Note: the PDK is modified. The flow below ran on ASAP7 with modified .lib files, in which the cells' delays, pin capacitances and power were randomly rescaled. The results are therefore not those of the original ASAP7. The other PDK files (.lef, .gds, wire RC) are unchanged.

### src/rtl/timer_dev_pkg.sv
// ----------------------------------------------------------------------------
// timer_dev_pkg
//   Shared constants and helpers for the memory-mapped countdown timer:
//   - bus word addresses (Addr = bus byte address [3:2])
//   - CTRL field positions and mode encodings
//   - bus write-enable level
//   - 2-bit FSM state encodings
//   - packed CTRL register type with pack/unpack helpers
// ----------------------------------------------------------------------------
package timer_dev_pkg;

  // Register word select
  localparam logic [1:0] TMR_ADDR_CTRL   = 2'b00;
  localparam logic [1:0] TMR_ADDR_PRESET = 2'b01;
  localparam logic [1:0] TMR_ADDR_COUNT  = 2'b10;
  localparam logic [1:0] TMR_ADDR_RSVD   = 2'b11;

  // CTRL[2:1] mode encodings; 1x behaves as one-shot
  localparam logic [1:0] TMR_MODE_ONESHOT = 2'b00;
  localparam logic [1:0] TMR_MODE_RELOAD  = 2'b01;

  // CTRL bit positions
  localparam int CTRL_EN_BIT   = 0;
  localparam int CTRL_MODE_LSB = 1;
  localparam int CTRL_MODE_MSB = 2;
  localparam int CTRL_IM_BIT   = 3;

  // Bus write strobe level
  localparam logic WR_EN = 1'b1;

  // FSM state encodings
  localparam logic [1:0] TMR_IDLE = 2'b00;
  localparam logic [1:0] TMR_LOAD = 2'b01;
  localparam logic [1:0] TMR_CNT  = 2'b10;
  localparam logic [1:0] TMR_INT  = 2'b11;

  // CTRL register contents (only the four implemented bits are stored)
  typedef struct packed {
    logic       im;
    logic [1:0] mode;
    logic       enable;
  } ctrl_t;

  // Unpack the implemented CTRL bits from a bus write
  function automatic ctrl_t ctrl_from_bits(input logic [3:0] b);
    ctrl_t c;
    c.enable = b[CTRL_EN_BIT];
    c.mode   = b[CTRL_MODE_MSB:CTRL_MODE_LSB];
    c.im     = b[CTRL_IM_BIT];
    return c;
  endfunction

  // Pack CTRL into a 32-bit read word; unimplemented bits read as 0
  function automatic logic [31:0] ctrl_to_word(input ctrl_t c);
    logic [31:0] w;
    w = '0;
    w[CTRL_EN_BIT]                 = c.enable;
    w[CTRL_MODE_MSB:CTRL_MODE_LSB] = c.mode;
    w[CTRL_IM_BIT]                 = c.im;
    return w;
  endfunction

  // Collapse the mode field to the two behaviours the timer implements
  function automatic logic [1:0] mode_effective(input logic [1:0] m);
    return (m == TMR_MODE_RELOAD) ? TMR_MODE_RELOAD : TMR_MODE_ONESHOT;
  endfunction

endpackage

### src/rtl/timer_dev.sv
// ----------------------------------------------------------------------------
// timer_dev
//   Memory-mapped countdown timer acting as a CP0 HWInt interrupt source.
//   One-shot or auto-reload operation, maskable IRQ that is sticky in one-shot
//   mode and a single-cycle pulse in auto-reload mode.
//
// Parameters
//   WIDTH  Width of PRESET and COUNT (2..32). Upper read bits return 0.
//
// Ports
//   clk    in   1   system clock, all state changes on the rising edge
//   reset  in   1   asynchronous reset, active low
//   Addr   in   2   word select: 00 CTRL, 01 PRESET, 10 COUNT, 11 reserved
//   Wen    in   1   write enable, sampled on the rising edge
//   Din    in   32  write data
//   DOut   out  32  combinational read of the register selected by Addr
//   IRQ    out  1   interrupt request = irq_pending & CTRL.IM
// ----------------------------------------------------------------------------
module timer_dev
  import timer_dev_pkg::*;
#(
  parameter int WIDTH = 32
) (
  input  logic        clk,
  input  logic        reset,
  input  logic [1:0]  Addr,
  input  logic        Wen,
  input  logic [31:0] Din,
  output logic [31:0] DOut,
  output logic        IRQ
);

  localparam logic [WIDTH-1:0] COUNT_ONE = WIDTH'(1);

  ctrl_t            ctrl_reg, ctrl_next;
  logic [WIDTH-1:0] preset_reg, preset_next;
  logic [WIDTH-1:0] count_reg, count_next;
  logic [1:0]       state_reg, state_next;
  logic             irq_pending_reg, irq_pending_next;
  logic             irq_set;

  logic wr_ctrl;
  logic wr_preset;

  // COUNT and the reserved word are not writable, so only two strobes exist
  assign wr_ctrl   = (Wen == WR_EN) && (Addr == TMR_ADDR_CTRL);
  assign wr_preset = (Wen == WR_EN) && (Addr == TMR_ADDR_PRESET);

  // --------------------------------------------------------------------------
  // Next-state logic. The FSM acts on the registered CTRL/PRESET values, so a
  // bus write is seen by the FSM one edge later. Bus writes are applied last
  // so that a CTRL write overrides the one-shot Enable clear in INT.
  // --------------------------------------------------------------------------
  always_comb begin
    state_next       = state_reg;
    ctrl_next        = ctrl_reg;
    preset_next      = preset_reg;
    count_next       = count_reg;
    irq_pending_next = irq_pending_reg;
    irq_set          = 1'b0;

    case (state_reg)
      TMR_IDLE: begin
        if (ctrl_reg.enable) begin
          state_next = TMR_LOAD;
        end
      end

      TMR_LOAD: begin
        // Disabling before the load happens abandons it entirely
        if (!ctrl_reg.enable) begin
          state_next = TMR_IDLE;
        end else begin
          count_next = preset_reg;
          state_next = TMR_CNT;
        end
      end

      TMR_CNT: begin
        if (!ctrl_reg.enable) begin
          state_next = TMR_IDLE;
        end else if (count_reg > COUNT_ONE) begin
          count_next = count_reg - COUNT_ONE;
        end else begin
          // Reaching 1 (or a loaded 0) expires; COUNT saturates at 0
          count_next = '0;
          irq_set    = 1'b1;
          state_next = TMR_INT;
        end
      end

      TMR_INT: begin
        if (mode_effective(ctrl_reg.mode) == TMR_MODE_RELOAD) begin
          // Pending lasts only the INT cycle, giving a one-cycle IRQ pulse
          irq_pending_next = 1'b0;
          state_next       = TMR_LOAD;
        end else begin
          ctrl_next.enable = 1'b0;
          state_next       = TMR_IDLE;
        end
      end

      default: begin
        state_next = TMR_IDLE;
      end
    endcase

    // An expiry on the same edge as a clearing write keeps the request
    if (irq_set) begin
      irq_pending_next = 1'b1;
    end else if (wr_ctrl || wr_preset) begin
      irq_pending_next = 1'b0;
    end

    if (wr_ctrl) begin
      ctrl_next = ctrl_from_bits(Din[3:0]);
    end

    // A new PRESET never disturbs a running count; it is used at the next LOAD
    if (wr_preset) begin
      preset_next = Din[WIDTH-1:0];
    end
  end

  // --------------------------------------------------------------------------
  // State registers
  // --------------------------------------------------------------------------
  always_ff @(posedge clk or negedge reset) begin
    if (!reset) begin
      ctrl_reg        <= '0;
      preset_reg      <= '0;
      count_reg       <= '0;
      state_reg       <= TMR_IDLE;
      irq_pending_reg <= 1'b0;
    end else begin
      ctrl_reg        <= ctrl_next;
      preset_reg      <= preset_next;
      count_reg       <= count_next;
      state_reg       <= state_next;
      irq_pending_reg <= irq_pending_next;
    end
  end

  // --------------------------------------------------------------------------
  // Bus read and interrupt output
  // --------------------------------------------------------------------------
  always_comb begin
    DOut = '0;
    case (Addr)
      TMR_ADDR_CTRL:   DOut = ctrl_to_word(ctrl_reg);
      TMR_ADDR_PRESET: DOut[WIDTH-1:0] = preset_reg;
      TMR_ADDR_COUNT:  DOut[WIDTH-1:0] = count_reg;
      TMR_ADDR_RSVD:   DOut = '0;
      default:         DOut = '0;
    endcase
  end

  assign IRQ = irq_pending_reg & ctrl_reg.im;

endmodule
### config.mk
export PLATFORM = asap7
export DESIGN_NAME = timer_dev
export DESIGN_NICKNAME = d
export VERILOG_FILES = /design/src/rtl/timer_dev_pkg.sv /design/src/rtl/timer_dev.sv
export SDC_FILE = /design/constraint.sdc
export NUM_CORES = 1
export LEC_CHECK = 0
export ABC_AREA = 0
export BC_NLDM_LIB_FILES = /design/modified/asap7sc7p5t_AO_RVT_FF_nldm_211120.lib /design/modified/asap7sc7p5t_INVBUF_RVT_FF_nldm_220122.lib /design/modified/asap7sc7p5t_OA_RVT_FF_nldm_211120.lib /design/modified/asap7sc7p5t_SIMPLE_RVT_FF_nldm_211120.lib /design/modified/asap7sc7p5t_SEQ_RVT_FF_nldm_220123.lib
export BUFFER_PORTS_ARGS = -buffer_cell BUFx3_ASAP7_75t_R
export CORE_UTILIZATION = 55
export CORNER = BC
export DETAILED_ROUTE_END_ITERATION = 10
export GPL_ROUTABILITY_DRIVEN = 1
export GPL_TIMING_DRIVEN = 0
export PLACE_DENSITY_LB_ADDON = 0.08
export SLEW_MARGIN = 20
export SYNTH_ARGS = -nofsm -noshare
export SYNTH_HDL_FRONTEND = slang
export SYNTH_SLANG_ARGS = --single-unit
### constraint.sdc
# times in ps, capacitances in fF
create_clock -name clk -period 300 [get_ports clk]
set_input_delay 30 -clock clk [delete_from_list [all_inputs] [get_ports clk]]
set_output_delay 30 -clock clk [all_outputs]
set_load 10 [all_outputs]
### asap7_excerpts/config.mk
# From asap7/config.mk (excerpt)
# The design's config.mk overrides what is set with ?=.
export DONT_USE_CELLS          = *x1p*_ASAP7* *xp*_ASAP7*
export DONT_USE_CELLS          += SDF* ICG*
export PLACE_DENSITY ?= 0.60
export MIN_ROUTING_LAYER       ?= M2
export MIN_CLK_ROUTING_LAYER   ?= M4
export MAX_ROUTING_LAYER       ?= M7
### asap7_excerpts/tech.lef
# From asap7/lef/asap7_tech_1x_201209.lef (excerpt)
LAYER M1
  TYPE ROUTING ;
  DIRECTION VERTICAL ;
  PITCH 0.036 ;
  WIDTH 0.018 ;
END M1
LAYER M2
  TYPE ROUTING ;
  DIRECTION HORIZONTAL ;
  WIDTH 0.018 ;
  PITCH 0.045 0.036 ;
END M2
LAYER M3
  TYPE ROUTING ;
  DIRECTION VERTICAL ;
  PITCH 0.036 ;
  WIDTH 0.018 ;
END M3
LAYER M4
  TYPE ROUTING ;
  DIRECTION HORIZONTAL ;
  PITCH 0.048 ;
  WIDTH 0.024 ;
END M4
LAYER M5
  TYPE ROUTING ;
  DIRECTION VERTICAL ;
  PITCH 0.048 ;
  WIDTH 0.024 ;
END M5
LAYER M6
  TYPE ROUTING ;
  DIRECTION HORIZONTAL ;
  PITCH 0.064 ;
  WIDTH 0.032 ;
END M6
LAYER M7
  TYPE ROUTING ;
  DIRECTION VERTICAL ;
  PITCH 0.064 ;
  WIDTH 0.032 ;
  TYPE ROUTING ;
  DIRECTION VERTICAL ;
END M7
# From asap7/lef/asap7sc7p5t_28_R_1x_220121a.lef (excerpt)
SITE asap7sc7p5t
  CLASS CORE ;
  SIZE 0.054 BY 0.270 ;
END asap7sc7p5t
### asap7_excerpts/setRC.tcl
# From asap7/setRC.tcl (excerpt)
# kohm/um and fF/um, for estimates until the routed wires are extracted.
set_layer_rc -layer M2 -resistance 4.62311E-02 -capacitance 1.84542E-01
set_layer_rc -layer M3 -resistance 3.63251E-02 -capacitance 1.53955E-01
set_layer_rc -layer M4 -resistance 2.03083E-02 -capacitance 1.89434E-01
set_layer_rc -layer M5 -resistance 1.93005E-02 -capacitance 1.71593E-01
set_layer_rc -layer M6 -resistance 1.18619E-02 -capacitance 1.76146E-01
set_layer_rc -layer M7 -resistance 1.25311E-02 -capacitance 1.47030E-01
set_wire_rc -signal -resistance 3.23151E-02 -capacitance 1.73323E-01
set_wire_rc -clock -resistance 5.13971E-02 -capacitance 1.44549E-01
### asap7_excerpts/modified/cells.lib
/* Modified .lib (not the original ASAP7 values) */
/* Excerpt of the modified library that the flow read. It holds, for a selection of cell families,
   the type with the most total area after synthesis of run 1. It also covers part of the worst
   setup path after layout of run 1. Delay tables are given for some arcs of that path, cut to the
   rows and columns near its slews and loads. Of an arc's conditions, only those that set its delay
   on the path are kept. The other tables are samples, cut to their first index points. Units and
   nominal conditions, the same in each file, are given once. Other cells, attributes and tables are
   omitted. */
/* /design/modified/asap7sc7p5t_AO_RVT_FF_nldm_211120.lib (modified) */
library (asap7sc7p5t_AO_RVT_FF_nldm_211120) {
  delay_model : table_lookup;
  capacitive_load_unit (1,ff);
  leakage_power_unit : "1pW";
  time_unit : "1ps";
  voltage_unit : "1V";
  input_threshold_pct_fall : 50;
  input_threshold_pct_rise : 50;
  nom_voltage : 0.77;
  output_threshold_pct_fall : 50;
  output_threshold_pct_rise : 50;
  slew_lower_threshold_pct_fall : 10;
  slew_lower_threshold_pct_rise : 10;
  slew_upper_threshold_pct_fall : 90;
  slew_upper_threshold_pct_rise : 90;
  lu_table_template (delay_template_7x7_x1) {
    variable_1 : input_net_transition;
    variable_2 : total_output_net_capacitance;
  }
  power_lut_template (power_template_7x7_x1) {
    variable_1 : input_transition_time;
    variable_2 : total_output_net_capacitance;
  }
  cell (AO21x1_ASAP7_75t_R) {
    area : 0.08748;
    leakage_power () {
      value : 36.0866;
    }
    pin (Y) {
      direction : output;
      function : "(A1 * A2) + (B)";
      max_capacitance : 46.08;
      timing () {
        related_pin : "B";
        timing_sense : positive_unate;
        timing_type : combinational;
        when : "(!A1 * A2)";
        cell_fall (delay_template_7x7_x1) {
          index_1 ("5, 10, 20");
          index_2 ("0.72, 1.44");
          values ( \
            "13.4873, 15.452", \
            "14.4906, 16.4569", \
            "16.3704, 18.3561" \
          );
        }
      }
      internal_power () {
        related_pin : "B";
        when : "(!A1 * !A2)";
        rise_power (power_template_7x7_x1) {
          index_1 ("5, 10");
          index_2 ("0.72, 1.44, 2.88");
          values ( \
            "0.125809, 0.131727, 0.13686", \
            "0.119768, 0.124638, 0.129951" \
          );
        }
      }
    }
    pin (A1) {
      direction : input;
      capacitance : 0.595208;
    }
    pin (A2) {
      direction : input;
      capacitance : 0.608806;
    }
    pin (B) {
      direction : input;
      capacitance : 0.609084;
    }
  }
}
/* /design/modified/asap7sc7p5t_INVBUF_RVT_FF_nldm_220122.lib (modified) */
library (asap7sc7p5t_INVBUF_RVT_FF_nldm_211120) {
  lu_table_template (delay_template_7x7_x1) {
    variable_1 : input_net_transition;
    variable_2 : total_output_net_capacitance;
  }
  cell (BUFx3_ASAP7_75t_R) {
    area : 0.08748;
    leakage_power () {
      value : 57.4046;
    }
    pin (Y) {
      direction : output;
      function : "A";
      max_capacitance : 92.16;
      timing () {
        related_pin : "A";
        timing_sense : positive_unate;
        timing_type : combinational;
        cell_rise (delay_template_7x7_x1) {
          index_1 ("20, 40");
          index_2 ("5.76, 11.52");
          values ( \
            "32.4271, 40.797", \
            "38.2562, 46.7729" \
          );
        }
      }
    }
    pin (A) {
      direction : input;
      capacitance : 0.686578;
    }
  }
  cell (INVx1_ASAP7_75t_R) {
    area : 0.04374;
    leakage_power () {
      value : 20.8744;
    }
    pin (Y) {
      direction : output;
      function : "!A";
      max_capacitance : 46.08;
      timing () {
        related_pin : "A";
        timing_sense : negative_unate;
        timing_type : combinational;
        cell_rise (delay_template_7x7_x1) {
          index_1 ("5, 10, 20");
          index_2 ("0.72, 1.44");
          values ( \
            "6.07471, 8.38454", \
            "7.80342, 10.3514", \
            "10.2499, 13.6344" \
          );
        }
      }
    }
    pin (A) {
      direction : input;
      capacitance : 0.622182;
    }
  }
}
/* /design/modified/asap7sc7p5t_OA_RVT_FF_nldm_211120.lib (modified) */
library (asap7sc7p5t_OA_RVT_FF_nldm_211120) {
  lu_table_template (delay_template_7x7_x1) {
    variable_1 : input_net_transition;
    variable_2 : total_output_net_capacitance;
  }
  power_lut_template (power_template_7x7_x1) {
    variable_1 : input_transition_time;
    variable_2 : total_output_net_capacitance;
  }
  cell (OAI22x1_ASAP7_75t_R) {
    area : 0.1458;
    leakage_power () {
      value : 70.846;
    }
    pin (Y) {
      direction : output;
      function : "(!A1 * !A2) + (!B1 * !B2)";
      max_capacitance : 46.08;
      timing () {
        related_pin : "B1";
        timing_sense : negative_unate;
        timing_type : combinational;
        when : "(A1 * A2 * !B2)";
        cell_rise (delay_template_7x7_x1) {
          index_1 ("10, 20, 40");
          index_2 ("0.72, 1.44");
          values ( \
            "11.3819, 13.4679", \
            "13.6351, 15.9455", \
            "16.9765, 19.7511" \
          );
        }
      }
      internal_power () {
        related_pin : "B2";
        when : "(!A1 * A2 * !B1)";
        rise_power (power_template_7x7_x1) {
          index_1 ("5, 10, 20");
          index_2 ("0.72, 1.44");
          values ( \
            "0.292373, 0.293149", \
            "0.287363, 0.287603", \
            "0.286459, 0.28704" \
          );
        }
      }
    }
    pin (A1) {
      direction : input;
      capacitance : 1.44914;
    }
    pin (A2) {
      direction : input;
      capacitance : 1.61558;
    }
    pin (B1) {
      direction : input;
      capacitance : 1.33631;
    }
    pin (B2) {
      direction : input;
      capacitance : 1.5116;
    }
  }
}
/* /design/modified/asap7sc7p5t_SIMPLE_RVT_FF_nldm_211120.lib (modified) */
library (asap7sc7p5t_SIMPLE_RVT_FF_nldm_250407) {
  lu_table_template (delay_template_7x7) {
    variable_1 : input_net_transition;
    variable_2 : total_output_net_capacitance;
  }
  cell (AND2x2_ASAP7_75t_R) {
    area : 0.08748;
    pin (Y) {
      direction : output;
      function : "(A * B)";
      max_capacitance : 92.16;
      timing () {
        related_pin : "A";
        timing_sense : positive_unate;
        timing_type : combinational;
        cell_fall (delay_template_7x7) {
          index_1 ("40, 80, 160");
          index_2 ("1.44, 2.88");
          values ( \
            "24.0783, 26.3411", \
            "31.2384, 33.69", \
            "41.571, 44.299" \
          );
        }
      }
    }
    pin (A) {
      direction : input;
      capacitance : 0.520285;
    }
    pin (B) {
      direction : input;
      capacitance : 0.53085;
    }
  }
  cell (AND4x1_ASAP7_75t_R) {
    area : 0.10206;
    cell_leakage_power : 26.7736;
    leakage_power () {
      value : 26.7736;
    }
    pin (Y) {
      direction : output;
      function : "(A * B * C * D)";
      max_capacitance : 46.08;
    }
    pin (A) {
      direction : input;
      capacitance : 0.604983;
    }
    pin (B) {
      direction : input;
      capacitance : 0.56475;
    }
    pin (C) {
      direction : input;
      capacitance : 0.563142;
    }
    pin (D) {
      direction : input;
      capacitance : 0.579652;
    }
  }
  cell (NAND2x1_ASAP7_75t_R) {
    area : 0.08748;
    cell_leakage_power : 43.8137;
    leakage_power () {
      value : 43.8137;
    }
    pin (Y) {
      direction : output;
      function : "(!A) + (!B)";
      max_capacitance : 46.08;
      timing () {
        related_pin : "A";
        timing_sense : negative_unate;
        timing_type : combinational;
        cell_rise (delay_template_7x7) {
          index_1 ("5, 10");
          index_2 ("0.72, 1.44, 2.88");
          values ( \
            "7.91004, 9.95234, 13.9223", \
            "9.58186, 11.6364, 15.6333" \
          );
        }
      }
    }
    pin (A) {
      direction : input;
      capacitance : 1.12214;
    }
    pin (B) {
      direction : input;
      capacitance : 1.12377;
    }
  }
  cell (NOR2x1_ASAP7_75t_R) {
    area : 0.08748;
    cell_leakage_power : 28.8999;
    leakage_power () {
      value : 28.8999;
    }
    pin (Y) {
      direction : output;
      function : "(!A * !B)";
      max_capacitance : 46.08;
      timing () {
        related_pin : "A";
        timing_sense : negative_unate;
        timing_type : combinational;
        cell_rise (delay_template_7x7) {
          index_1 ("5, 10, 20");
          index_2 ("0.72, 1.44");
          values ( \
            "8.03138, 10.2675", \
            "9.47399, 11.7814", \
            "11.3325, 14.0836" \
          );
        }
      }
    }
    pin (A) {
      direction : input;
      capacitance : 1.48164;
    }
    pin (B) {
      direction : input;
      capacitance : 1.5017;
    }
  }
  cell (OR3x1_ASAP7_75t_R) {
    area : 0.08748;
    cell_leakage_power : 33.4911;
    leakage_power () {
      value : 33.4911;
    }
    pin (Y) {
      direction : output;
      function : "(A) + (B) + (C)";
      max_capacitance : 46.08;
      timing () {
        related_pin : "A";
        timing_sense : positive_unate;
        timing_type : combinational;
        cell_rise (delay_template_7x7) {
          index_1 ("5, 10");
          index_2 ("0.72, 1.44, 2.88");
          values ( \
            "10.7844, 13.0314, 17.2431", \
            "12.3036, 14.5534, 18.7732" \
          );
        }
      }
    }
    pin (A) {
      direction : input;
      capacitance : 0.666769;
    }
    pin (B) {
      direction : input;
      capacitance : 0.625451;
    }
    pin (C) {
      direction : input;
      capacitance : 0.659193;
    }
  }
  cell (TIEHIx1_ASAP7_75t_R) {
    area : 0.04374;
    cell_leakage_power : 0.527556;
    leakage_power () {
      value : 0.527556;
    }
    pin (H) {
      direction : output;
      function : "1";
    }
  }
  cell (XOR2x2_ASAP7_75t_R) {
    area : 0.16038;
    cell_leakage_power : 124.599;
    leakage_power () {
      value : 124.599;
    }
    pin (Y) {
      direction : output;
      function : "(A * !B) + (!A * B)";
      max_capacitance : 92.16;
      timing () {
        related_pin : "A";
        timing_sense : non_unate;
        timing_type : combinational;
        cell_rise (delay_template_7x7) {
          index_1 ("5, 10");
          index_2 ("1.44, 2.88");
          values ( \
            "19.7156, 21.9221", \
            "20.9679, 23.178" \
          );
        }
      }
    }
    pin (A) {
      direction : input;
      capacitance : 1.08545;
    }
    pin (B) {
      direction : input;
      capacitance : 1.1791;
    }
  }
}
/* /design/modified/asap7sc7p5t_SEQ_RVT_FF_nldm_220123.lib (modified) */
library (asap7sc7p5t_SEQ_RVT_FF_nldm_220123) {
  lu_table_template (delay_template_7x7) {
    variable_1 : input_net_transition;
    variable_2 : total_output_net_capacitance;
  }
  power_lut_template (passive_power_template_7x1) {
    variable_1 : input_transition_time;
  }
  cell (DFFASRHQNx1_ASAP7_75t_R) {
    area : 0.37908;
    leakage_power () {
      value : 165.884;
    }
    pin (QN) {
      direction : output;
      function : "IQN";
      max_capacitance : 46.08;
      timing () {
        related_pin : "CLK";
        timing_sense : non_unate;
        timing_type : rising_edge;
        cell_fall (delay_template_7x7) {
          index_1 ("20, 40, 80");
          index_2 ("1.44, 2.88, 5.76");
          values ( \
            "68.0563, 77.6706, 92.3096", \
            "74.3595, 83.9598, 98.6106", \
            "82.7319, 92.3377, 106.982" \
          );
        }
      }
    }
    pin (CLK) {
      direction : input;
      capacitance : 0.659129;
      internal_power () {
        when : "(!D * !RESETN * !SETN * !QN)";
        rise_power (passive_power_template_7x1) {
          index_1 ("5, 10");
          values ( \
            "0.2007, 0.197796" \
          );
        }
      }
    }
    pin (D) {
      direction : input;
      capacitance : 0.816692;
    }
    pin (RESETN) {
      direction : input;
      capacitance : 1.05181;
    }
    pin (SETN) {
      direction : input;
      capacitance : 1.52544;
    }
    ff (IQN,IQNN) {
      clear : "!SETN";
      clocked_on : "CLK";
      next_state : "!D";
      preset : "!RESETN";
    }
  }
}
(results with the modified .lib)
**Word-level counts from Yosys, hierarchy flattened**

Cells that the tools add are included.
Widths: inputs -> output; s select.

- Bits in read-only memories: 0
- Output and inout port bits: 33
- Latch bits: 0
- Logic and storage cells: 58
- Register bits after elaboration: 71
- Input port bits: 37
- Memories kept: 0
- Memory bits (writable): 0

- Order comparisons: 1
- Shift-type cells: 0
- Add/subtract/negate cells: 1
- Bitwise operators: 1
- Reduce and logical (&&, ||, !) cells: 13
- Multiply operators: 0
- Mux-type cells: 22
- Equality and inequality tests: 13
- Divide/modulo/power cells: 0

Operator list:

| cell | number |
|---|---|
| $pmux 32 s4 | 1 |
| $mux 32 | 3 |
| $pmux 32 s2 | 1 |
| $gt 32x1->1 const B | 1 |
| $sub 32x1->32 const B | 1 |
| $mux 1 | 12 |
| $eq 2x2->1 const B | 4 |
| $mux 2 | 4 |
| $ne 2x2->1 const B | 4 |
| $pmux 2 s4 | 1 |
| $eq 2x1->1 const B | 3 |
| $reduce_and 2->1 | 3 |
| $reduce_bool 3->1 | 2 |
| $logic_not 2->1 | 2 |
| $reduce_bool 2->1 | 2 |
| $ne 3x3->1 const B | 1 |
| $reduce_and 3->1 | 1 |
| $logic_and 1x1->1 | 2 |
| $and 1x1->1 | 1 |
| $eq 1x1->1 const B | 1 |
| $logic_or 1x1->1 | 1 |

**Logic depth before layout (Yosys ltp)**

Gate-level depths: netlist of run 1.

- Depth in word-level cells: 7
- Gate-level depth with buffers: 8
- Gate-level depth less buffers: 6

**Least setup slack after synthesis of run 1**

OpenSTA, ideal clock, no wires.

- Path type: register -> register
- From: register count_reg[11]
- To: register count_reg[10]
- Buffers on the path: 2
- Library setup time: 12.7 ps
- Path slack: 44.6 ps
- Clock period less this slack: 255.4 ps
- Arrival time: 242.6 ps
- Cell stages (with the launch flop): 8
- Data required time: 287.3 ps
- Cells stage by stage: DFFASRHQNx1 -> AND4x1 -> AND4x1 -> AO21x2 -> BUFx12f -> BUFx12f -> OA22x2 -> OAI22x1

- Cells in the longest elaborated chain, start to end: 4

Ends and longest elaborated chain:

| element | line | RTL |
|---|---|---|
| from (decl) | timer_dev.sv:37 | `logic [WIDTH-1:0] count_reg, count_next;` |
| from (signal assigned) | timer_dev.sv:138 | `count_reg <= count_next;` |
| $gt 32x1->1 | timer_dev.sv:82 | `end else if (count_reg > COUNT_ONE) begin` |
| $mux 32 | timer_dev.sv:82 |  |
| $mux 32 | timer_dev.sv:80 | `if (!ctrl_reg.enable) begin` |
| $pmux 32 s2 | timer_dev.sv:62 | `case (state_reg)` |

No other way between the ends. The select of a mux whose other input is x is not followed.
A chain may end at the register's enable or synchronous reset.

**Worst setup path after layout of run 1**

- From: register preset_reg[1]
- To: output port DOut[1]

- Cells in the longest elaborated chain, start to end: 1

Ends and longest elaborated chain:

| element | line | RTL |
|---|---|---|
| from (decl) | timer_dev.sv:36 | `logic [WIDTH-1:0] preset_reg, preset_next;` |
| from (signal assigned) | timer_dev.sv:137 | `preset_reg <= preset_next;` |
| $pmux 32 s4 | timer_dev.sv:149 | `case (Addr)` |
| to (decl) | timer_dev.sv:29 | `output logic [31:0] DOut,` |

No other way between the ends.

**Use of the excerpt's cells after synthesis of run 1**

Cells by type:

| cell | number | area of all instances (sq um) |
|---|---|---|
| DFFASRHQNx1 | 71 | 26.915 |
| OAI22x1 | 39 | 5.686 |
| AO21x1 | 50 | 4.374 |
| NOR2x1 | 38 | 3.324 |
| INVx1 | 54 | 2.362 |
| AND4x1 | 21 | 2.143 |
| AND2x2 | 16 | 1.400 |
| BUFx3 | 15 | 1.312 |
| NAND2x1 | 12 | 1.050 |
| OR3x1 | 4 | 0.350 |
| XOR2x2 | 1 | 0.160 |
| TIEHIx1 | 1 | 0.044 |
| other types (20) | 137 | 16.300 |
| all cells | 459 | 65.420 |

**Worst setup path after layout of run 1, arc by arc**

Loads are pin plus wire capacitance. Wire resistance can move a delay away from a plain table lookup.

- Path type: register -> output
- Launch clock arrival: 81.8 ps

Arcs:

| cell | timing arc | transitions | input wire delay (ps) | slew at the input (ps) | fanout | load capacitance (fF) | arc delay (ps) |
|---|---|---|---|---|---|---|---|
| DFFASRHQNx1 | CLK to QN | rise to fall | 0.0 | 34.0 | 3 | 3.41 | 84.6 |
| AND2x2 | A to Y | fall to fall | 0.4 | 45.9 | 1 | 0.65 | 23.9 |
| AO21x1 | B to Y | fall to fall | 0.0 | 6.4 | 1 | 1.41 | 15.6 |
| OAI22x1 | B1 to Y | fall to rise | 0.1 | 10.4 | 1 | 0.81 | 11.7 |
| BUFx3 | A to Y | rise to rise | 0.1 | 21.7 | 1 | 10.54 | 39.0 |

- Arrival time: 258.8 ps
- Data required time: 270.0 ps
- Path slack: 11.2 ps

(results with the modified .lib)
==> run metrics, run 1 <==
vias in the first global route approximately 5500; setup violators final 0; # H-tree levels 3; worst slew pin tran 98.0 ps; Max Transition Viols Final 0; Placed Area 76.7 sq um; P_leak about 0.025 uW; Gate Count Post-Synth about 460; Iter 0 DRT Violations 179; Pwr Density roughly 21000 nW/um^2; Slew headroom 0.694; drt first pass iters 4; IO Port Bufs 67; Starting Density 0.558; critical path class reg2out; Total Wirelength 1660 um; Storage cell area roughly 27 sq um; Yosys warning total 1; Clock transition at path regs around 34 ps; core area about 120 sq um; Die Ht approximately 13 um; crit path DAT ~260 ps; Seq cells post-synth between 70 and 80; final core occ 0.751; worst slack, placed ~18 ps; Hold Crit Class in2async; number of remaining DRC errors 0; multi-input combinational cell area 31.6 sq um; Netlist cell types 32; fillers 601; syn_area_per_cell between 0.1 and 0.15 sq um; Skew-Pair Late Insertion Delay around 83 ps; Final Critical Period between 200 and 300 ps; critical path launch point type flop; Die X-Extent ~13 um; crit share post-route 0.963; leading cell type in the layout, fill and taps excluded BUFx2; Post-DRT Antenna Nets 0; critical path endpoint category output pin; # diodes 0; WL/cell 2.05 um; sequential-to-total area share from yosys stat 0.411; Area Growth Syn to Fin 34.6%; Worst VDD drop roughly 11 mV; Max Fclk 3460 MHz; commonest non-fill, non-tap cells in the layout BUFx2 (124), BUFx3 (85), DFFASRHQNx1 (71), TIEHIx1 (71), INVx1 (53); CTS tree done; Row Count 40; Total GRT Usage 0.125; RSZ-0062 raised after global routing false; status complete, no violations; setup_tns 0 ps; largest net degree at the start of global routing 72; skew final 6.07 ps; routability congestion estimate from global placement between 0.5 and 0.6; clock buffer count from CTS 9; Final Hold Viols 0; clk sink count 71; drt via density slightly above 7; die area ~170 sq um; fin area roughly 88 sq um; IO Pins 70; global-route wire length before repair about 2700 um; CTS Root Cell BUFx4; CTS max path bufs 2; # Max-Cap Violations 0; Final nets approximately 760; Worst EP required ~270 ps; final worst-path setup slack between 10 and 15 ps; Synth Cell Area around 65 sq um; share of layout cells above drive strength 1 0.382; HPWL Detailed ~1100 um; routed vias slightly below 6000; total grt overflow 0; hold slack 9.07 ps; Max FO, Critical Path 3
-- worst max-delay path: stages, from the launching register on --
cell and delay (ps):
DFFASRHQNx1 85, AND2x2 24, AO21x1 16, OAI22x1 12
BUFx3 39
-- cell type report --
class / count / area share
well taps: 80 / 0.0265
inverters: 54 / 0.0270
plain buffers: 42 / 0.0512
tie cells: 71 / 0.0353
multi-input cells: 291 / 0.359
clock buffers: 13 / 0.0237
flip-flops and latches: 71 / 0.306
repair buffers: 182 / 0.168
clock inverters: 3 / 0.00348
-- cell families (layout without fill, tap and decap cells) --
logic type      after synthesis  in the layout  synth area share
other cells                   1             71          0.000669
buf+inv                      96            294             0.105
simple gates                119            119             0.176
compound gates              171            171             0.304
xor+xnor                      1              1           0.00245
flops                        71             71             0.411
-- final timing paths --
| check | start | end | slack (ps) | depth (start not counted) |
|---|---|---|---|---|
| max | preset_reg[1]$_DFFE_PN0P_ | DOut[1] | 11 | 4 |
| min | reset | preset_reg[23]$_DFFE_PN0P_ | 9 | 4 |
| max reg2reg | count_reg[11]$_DFFE_PN0P_ | state_reg[0]$_DFFE_PN0P_ | 13 | 6 |
| min reg2reg | count_reg[31]$_DFFE_PN0P_ | count_reg[31]$_DFFE_PN0P_ | 67 | 1 |
| max in group asynchronous | reset | preset_reg[13]$_DFFE_PN0P_ | 148 | 6 |
| min in group clk | Addr[0] | ctrl_reg[0]$_DFFE_PN0P_ | 10 | 4 |
-- cells in the mapped netlist --
library cell / number / area share
AND2x2: 16 / 0.021
AND3x1: 15 / 0.020
AND4x1: 21 / 0.033
AND5x1: 6 / 0.011
AND5x2: 2 / 0.0089
AO21x1: 50 / 0.067
AO21x2: 1 / 0.0016
AO221x1: 1 / 0.0022
AO22x1: 9 / 0.018
AO32x1: 35 / 0.062
AOI21x1: 3 / 0.0053
AOI22x1: 3 / 0.0067
BUFx12f: 3 / 0.012
BUFx2: 15 / 0.017
BUFx3: 15 / 0.020
BUFx6f: 9 / 0.020
DFFASRHQNx1: 71 / 0.41
INVx1: 54 / 0.036
NAND2x1: 12 / 0.016
NAND2x2: 1 / 0.0022
NAND3x1: 1 / 0.0025
NOR2x1: 38 / 0.051
NOR3x1: 1 / 0.0025
OA211x2: 1 / 0.0018
OA21x2: 9 / 0.014
OA22x2: 6 / 0.013
OAI21x1: 14 / 0.025
OAI22x1: 39 / 0.087
OR3x1: 4 / 0.0053
OR4x1: 2 / 0.0031
TIEHIx1: 1 / 0.00067
XOR2x2: 1 / 0.0025
-- power breakdown --
part / switching [uW] / internal (uW) / total [uW]
Sequential: 136 / 255 / 391
Clock: 168 / 166 / 334
Combinational: 650 / 435 / 1080
-- per-layer routing --
metal  vias up  track usage  wire (um)
M7           -            0          0
M6           0            0          0
M5           0       0.0343         55
M4          63       0.0317        210
M3         509        0.268        871
M2        3105        0.276        521
M1        2130            -          -
-- stage by stage --
step,total power (uW),instances
5_1_grt,1870,807
3_3_place_gp,1400,676
2_1_floorplan,1240,529
4_1_cts,1790,799
6_report,1810,807
3_5_place_dp,1410,676
-- what timing repair did --
item	CTS	global route
setup endpoints to repair	0	3
hold buffers	107	2
hold endpoints to repair	84	24
gates resized for setup	0	1
setup buffers	0	4
(Power assumes the default switching activity.)
==> run 2, diff against run 1 <==
- ABC_AREA: 0 -> 1
(results with the modified .lib)
==> run 2 against run 1 <==
Flip-flop and latch count stayed put. Clock skew is 1.5 ps lower. Power is 2.0% higher. Largest power group unchanged. Core utilization is 1.8 points lower. Critical path type is now reg2reg. Critical path depth is 5 higher. Highest routed layer unchanged. Synthesized cell count is 23% higher.
==> run metrics, run 2 <==
# diodes 0 (unchanged); setup violators final 0 (unchanged); Buf+Inv Stages, Crit Path 1 (unchanged); Slew headroom 0.791 (+0.0970); CTS max path bufs 2 (unchanged); fin area 95.2 sq um (+8.1%); Max Transition Viols Final 0 (unchanged); Seq cells post-synth 71 (unchanged); share of layout cells above drive strength 1 0.403 (+0.0210); count leader, synth INVx1; FF-to-FF Start count_reg[7]$_DFFE_PN0P_; critical path endpoint category flop; Die Ht 13.5 um (+4.4%); total grt overflow 0 (unchanged); hold slack 6.57 ps (-2.51 ps); CP cell instances NAND2x1, BUFx3, NOR2x1, NAND2x1, NOR2x1, NAND2x1, XOR2x2, NAND2x1, AOI21x1; core area 130 sq um (+11%); crit-path leading delay family simple AND/OR/NAND/NOR gates; Final Hold Viols 0 (unchanged); # Max-Cap Violations 0 (unchanged); leading cell type in the layout, fill and taps excluded BUFx3; Main synth FF type DFFASRHQNx1; Total Wirelength 1660 um (+0.36%); fillers 694 (+15%); IO Pins 70 (unchanged); status complete, no violations; P_leak 0.0294 uW (+17%); area leader, netlist DFFASRHQNx1; Clock transition at path regs 30 ps (-4 ps); HPWL Detailed 1180 um (+5.0%); critical path launch point type flop; Row Count 42 (+5.0%); slowest CP cell DFFASRHQNx1; worst slew pin tran 66.9 ps (-31.0 ps); Total GRT Usage 0.114 (-0.0112); Starting Density 0.558 (about the same); routability congestion estimate from global placement 0.569 (-3.8%); Hold EP preset_reg[18]$_DFFE_PN0P_; commonest non-fill, non-tap cells in the layout BUFx3 (108), BUFx2 (99), INVx1 (80), NAND2x1 (72); Worst EP required 361 ps (+91 ps); RSZ-0062 raised after global routing false; ranking of synthesized cells by area DFFASRHQNx1 (37%), NAND2x1 (8.7%), NOR2x1 (6.2%); die area 182 sq um (+9.1%); most common library cells after synthesis INVx1 (80), NAND2x1 (72), DFFASRHQNx1 (71); Post-DRT Antenna Nets 0 (unchanged); CTS tree done; routed vias 5981 (+3.0%); IO Port Bufs 69 (+3.0%); skew final 4.59 ps (-1.48 ps); largest net degree at the start of global routing 72 (unchanged); syn_area_per_cell 0.129 sq um (-9.7%); sequential power share 0.224 (+0.008); R2R Path End count_reg[30]$_DFFE_PN0P_; P_sw 974 uW (+2.1%); total power 1850 uW (+2.0%); clk sink count 71 (unchanged); CTS Root Cell BUFx4; Final Critical Period 294 ps (+4.98 ps); Worst VDD drop 5.93 mV (-46%); Synth top area share 0.371 (-0.0401); # H-tree levels 3 (unchanged); Crit path top cell by count NAND2x1; Sw Share 0.528 (+0.000783); FF-to-FF setup slack 6 ps (-7 ps); Placed Area 84.1 sq um (+9.6%); global-route wire length before repair 2620 um (-1.1%); hold_sp Din[18]; Netlist cell types 25 (-22%); critical path class reg2reg; reg2reg path depth 9 (+3); Synth Cell Area 72.5 sq um (+11%); slowest stage delay, CP 85 ps (about the same); clock buffer count from CTS 9 (unchanged); Final nets 867 (+14%); Area Growth Syn to Fin 31.3%; drt via density 6.52 (-9.4%); Skew-Pair Late Insertion Delay 80 ps (-3 ps); hold depth 5; ys async rst share 1.00 (unchanged); drt first pass iters 3 (-1); crit share post-route 0.979 (+0.0166); internal power 872 uW (+1.8%); clock power share 0.129 (-0.056); number of remaining DRC errors 0 (unchanged); multi-input combinational cell area 38.9 sq um (+23%); sequential-to-total area share from yosys stat 0.371 (-0.0401); Iter 0 DRT Violations 66 (-63%); Max FO, Critical Path 5 (+2); Yosys warning total 1 (unchanged); Die X-Extent 13.5 um (+4.4%); Max Fclk 3400 MHz (-1.7%); Storage cell area 26.9 sq um (unchanged); crit path DAT 355 ps (+96 ps); Gate Count Post-Synth 563 (+23%); WL/cell 1.81 um (-12%); Comb pwr share 0.647 (+0.048); setup_tns 0 ps (unchanged); vias in the first global route 5563 (+1.2%); Pwr Density 19400 nW/um^2 (-5.7%); Hold Crit Class in2reg
==> run 2: cell families (layout without fill, tap and decap cells) <==
group	Yosys count	in the layout	synth area share
DFF	71	71	0.371
buffers and inverters	112	312	0.0909
other	1	71	0.000603
AOI/OAI and AO/OA	160	160	0.244
and+or+nand+nor	201	201	0.253
xor gates and xnor gates	18	18	0.0398
==> run 2: final cells by class <==
type                            instances  share of cell area
Sequential cell                        71               0.283
Tap cell                               84              0.0257
Tie cell                               71              0.0326
Inverter                               81              0.0375
Timing Repair Buffer                  186               0.165
Multi-Input combinational cell        379               0.409
Clock buffer                           13              0.0146
Buffer                                 31              0.0323
Clock inverter                          1            0.000766
==> run 2: worst register-to-register path, stage delays in order (launching register included) <==
cell and delay, ps:
DFFASRHQNx1 85, NAND2x1 37, BUFx3 33, NOR2x1 13, NAND2x1 14, NOR2x1 32
NAND2x1 22, XOR2x2 23, NAND2x1 7, AOI21x1 8
==> run 2: per-layer routing <==
layer,GRT usage,routed length [um],up-vias,part of all wire
M1,-,-,2279,-
M2,0.252,592,3280,0.36
M3,0.243,872,372,0.52
M4,0.0223,147,50,0.088
M5,0.0372,52,0,0.031
M6,0,0,0,0
M7,0,0,-,0
==> run 2: stage by stage <==
stage / setup WS [ps] / instances / util
after floorplan: 24.5 / 633 / -
after global placement: 0.614 / 786 / 0.647
after detailed placement: 0.520 / 786 / 0.647
after CTS: 0.822 / 883 / 0.706
after global routing: 0.192 / 917 / 0.733
final: 6.17 / 917 / 0.733
==> run 2: power groups by stage <==
stage / Sequential, uW / Clock, uW / Combinational (uW)
2_1_floorplan: 421 / 0 / 893
3_3_place_gp: 440 / 0 / 1020
4_1_cts: 430 / 241 / 1070
6_report: 414 / 238 / 1190
5_1_grt: 422 / 251 / 1240
3_5_place_dp: 442 / 0 / 1030
==> run 2: worst max-delay path by stage <==
stage / cells after the start / slack [ps] / to / startpoint
6_report: 9 / 6 / count_reg[30]$_DFFE_PN0P_ / count_reg[7]$_DFFE_PN0P_
5_1_grt: 9 / 0.2 / count_reg[30]$_DFFE_PN0P_ / count_reg[7]$_DFFE_PN0P_
4_1_cts: 9 / 0.8 / count_reg[24]$_DFFE_PN0P_ / count_reg[18]$_DFFE_PN0P_
3_5_place_dp: 9 / 0.5 / count_reg[29]$_DFFE_PN0P_ / count_reg[22]$_DFFE_PN0P_
3_3_place_gp: 9 / 0.6 / count_reg[29]$_DFFE_PN0P_ / count_reg[22]$_DFFE_PN0P_
2_1_floorplan: 9 / 24 / count_reg[24]$_DFFE_PN0P_ / count_reg[22]$_DFFE_PN0P_
==> run 2: timing repair <==
action                                  4_1_cts  5_1_grt
endpoints found under the hold margin        75       12
pin swaps                                     0        4
hold buffers                                 80        2
resized for setup                             0        2
setup buffers                                 3       30
endpoints found under the setup margin       15       21
==> run 3, diff against run 2 <==
- SETUP_SLACK_MARGIN: not set -> 30.0
(results with the modified .lib)
==> run 3 against run 2 <==
Clock power rose by 24%. Design area rose by 9.5%. Global-route usage rose by 0.38 points. Critical path depth grew 1. Sequential share of layout area shrank 2.5 points. Cell count grew 7.0%. Combinational power is 24% higher. Fmax grew 3.3%. Routed wire length up 6.3%.
==> run metrics, run 3 (synthesis results as in run 2) <==
CTS tree done; Skew-Pair Late Insertion Delay 81 ps (about the same); R2R Path End count_reg[29]$_DFFE_PN0P_; routability congestion estimate from global placement 0.566 (-0.56%); Worst VDD drop 7.69 mV (+30%); setup_tns 0 ps (unchanged); multi-input combinational cell area 39.7 sq um (+1.9%); Die Ht 13.5 um (unchanged); global-route wire length before repair 2700 um (+2.9%); Worst EP required 361 ps (about the same); Pwr Density 20800 nW/um^2 (+7.4%); vias in the first global route 5739 (+3.2%); reg2reg path depth 10 (+1); skew final 5.12 ps (+0.534 ps); IO Pins 70 (unchanged); # Max-Cap Violations 0 (unchanged); Final Critical Period 284 ps (-9.48 ps); drt via density 6.34 (-2.8%); crit path DAT 346 ps (-9 ps); Row Count 42 (unchanged); FF-to-FF setup slack 16 ps (+9 ps); Final nets 929 (+7.2%); hold depth 5 (unchanged); Crit path top cell by count NAND2x1; RSZ-0062 raised after global routing true; busiest grt layer M3; hold_sp Din[20]; post-placement cell count 786 (unchanged); routed vias 6220 (+4.0%); GR Layer Usage M3 0.257 (+0.0133); HPWL Detailed 1180 um (-0.15%); die area 182 sq um (unchanged); routed wl M3 931 um (+6.8%); IO Port Bufs 69 (unchanged); Storage cell area 26.9 sq um (unchanged); Clock transition at path regs 32 ps (+2 ps); drt first pass iters 4 (+1); Total GRT Usage 0.118 (+0.00379); P_leak 0.0336 uW (+15%); GR Layer Usage M4 0.0230 (+0.000662); Hold Crit Class in2reg; clock buffer count from CTS 9 (unchanged); CTS max path bufs 2 (unchanged); Area Growth Syn to Fin 43.8%; share of layout cells above drive strength 1 0.487 (+0.0838); clk sink count 71 (unchanged); Max Fclk 3520 MHz (+3.3%); WL/cell 1.80 um (-0.63%); Total Wirelength 1770 um (+6.3%); Die X-Extent 13.5 um (unchanged); # H-tree levels 3 (unchanged); fillers 633 (-8.8%); leading cell type in the layout, fill and taps excluded BUFx3; commonest non-fill, non-tap cells in the layout BUFx3 (130), BUFx2 (102), DFFASRHQNx1 (71), TIEHIx1 (71), INVx1 (67); critical path class reg2reg; fin area 104 sq um (+9.5%); FF-to-FF Start count_reg[7]$_DFFE_PN0P_; Starting Density 0.558 (unchanged); slowest stage delay, CP 78 ps (-7 ps); M2 track demand over resource 0.255 (+0.00304); # diodes 0 (unchanged); Placed Area 84.1 sq um (unchanged); Slew headroom 0.786 (-0.00531); CP cell instances BUFx3, BUFx3, NAND2x1, NOR2x1, NAND2x1, NOR2x1, NAND2x1, XOR2x2, NAND2x2, AOI21x1; CTS Root Cell BUFx4; largest net degree at the start of global routing 72 (unchanged); Iter 0 DRT Violations 88 (+33%); Hold EP preset_reg[20]$_DFFE_PN0P_; total grt overflow 0 (unchanged); number of remaining DRC errors 0 (unchanged); critical path endpoint category flop; crit share post-route 0.948 (-0.0316); Max Transition Viols Final 0 (unchanged); Final Hold Viols 0 (unchanged); status complete, no violations; M2 wire length 618 um (+4.4%); setup violators final 0 (unchanged); Post-DRT Antenna Nets 0 (unchanged); slowest CP cell DFFASRHQNx1; final cell count without fillers 981 (+7.0%); worst slew pin tran 68.6 ps (+1.70 ps); Max FO, Critical Path 3 (-2); core area 130 sq um (unchanged); critical path launch point type flop; WL M4 163 um (+11%)
-- run 3: how the worst max path moves through the flow --
stage,startpoint,endpoint,slack (ps)
floorplan,count_reg[22]$_DFFE_PN0P_,count_reg[24]$_DFFE_PN0P_,29
global placement,count_reg[22]$_DFFE_PN0P_,count_reg[29]$_DFFE_PN0P_,6
detailed placement,count_reg[22]$_DFFE_PN0P_,count_reg[22]$_DFFE_PN0P_,3
CTS,count_reg[22]$_DFFE_PN0P_,count_reg[15]$_DFFE_PN0P_,16
global route,count_reg[17]$_DFFE_PN0P_,count_reg[14]$_DFFE_PN0P_,10
finish,count_reg[7]$_DFFE_PN0P_,count_reg[29]$_DFFE_PN0P_,16
-- run 3: power by group --
group	switching (uW)	internal, uW
registers	117	292
logic	798	669
clock network	155	139
total	1070	1100
-- run 3: metal layers --
| metal | part of all wire | up-vias |
|---|---|---|
| M6 | 0 | 0 |
| M7 | 0 | - |
| M1 | - | 2405 |
| M4 | 0.092 | 56 |
| M5 | 0.031 | 0 |
| M3 | 0.53 | 379 |
| M2 | 0.35 | 3380 |
-- run 3: cell type report --
type	count	share of cell area
tap	84	0.0235
sequential	71	0.258
tie	71	0.0298
multi-input combinational	379	0.381
timing repair buffer	248	0.218
clock inverter	2	0.00140
inverter	81	0.0366
clock buffer	14	0.0180
buffer	31	0.0334
-- run 3: worst max-delay path: cells and delay by family (launching register included) --
family,cells,cell delay (ps)
AND/OR/NAND/NOR,6,92
flip-flops,1,78
buffers and inverters,2,60
XOR/XNOR,1,25
AO/OA/AOI/OAI,1,7
-- run 3: what timing repair did --
| action | CTS | global route |
|---|---|---|
| pin swaps | 17 | 18 |
| hold endpoints to repair | 89 | 13 |
| hold buffers | 80 | 5 |
| gates resized for setup | 69 | 38 |
| gates cloned | 2 | 1 |
| setup buffers | 51 | 38 |
| endpoints found under the setup margin | 61 | 64 |
-- run 3: per-stage QoR --
stage	power (uW)	setup slack, ps	util	hold WS [ps]
2_1_floorplan	1310	29.4	-	4.31
3_3_place_gp	1460	5.75	0.647	46.4
3_5_place_dp	1470	2.90	0.647	46.2
4_1_cts	2000	16.4	0.760	2.46
5_1_grt	2240	9.86	0.803	-0.0256
6_report	2170	15.7	0.803	5.40
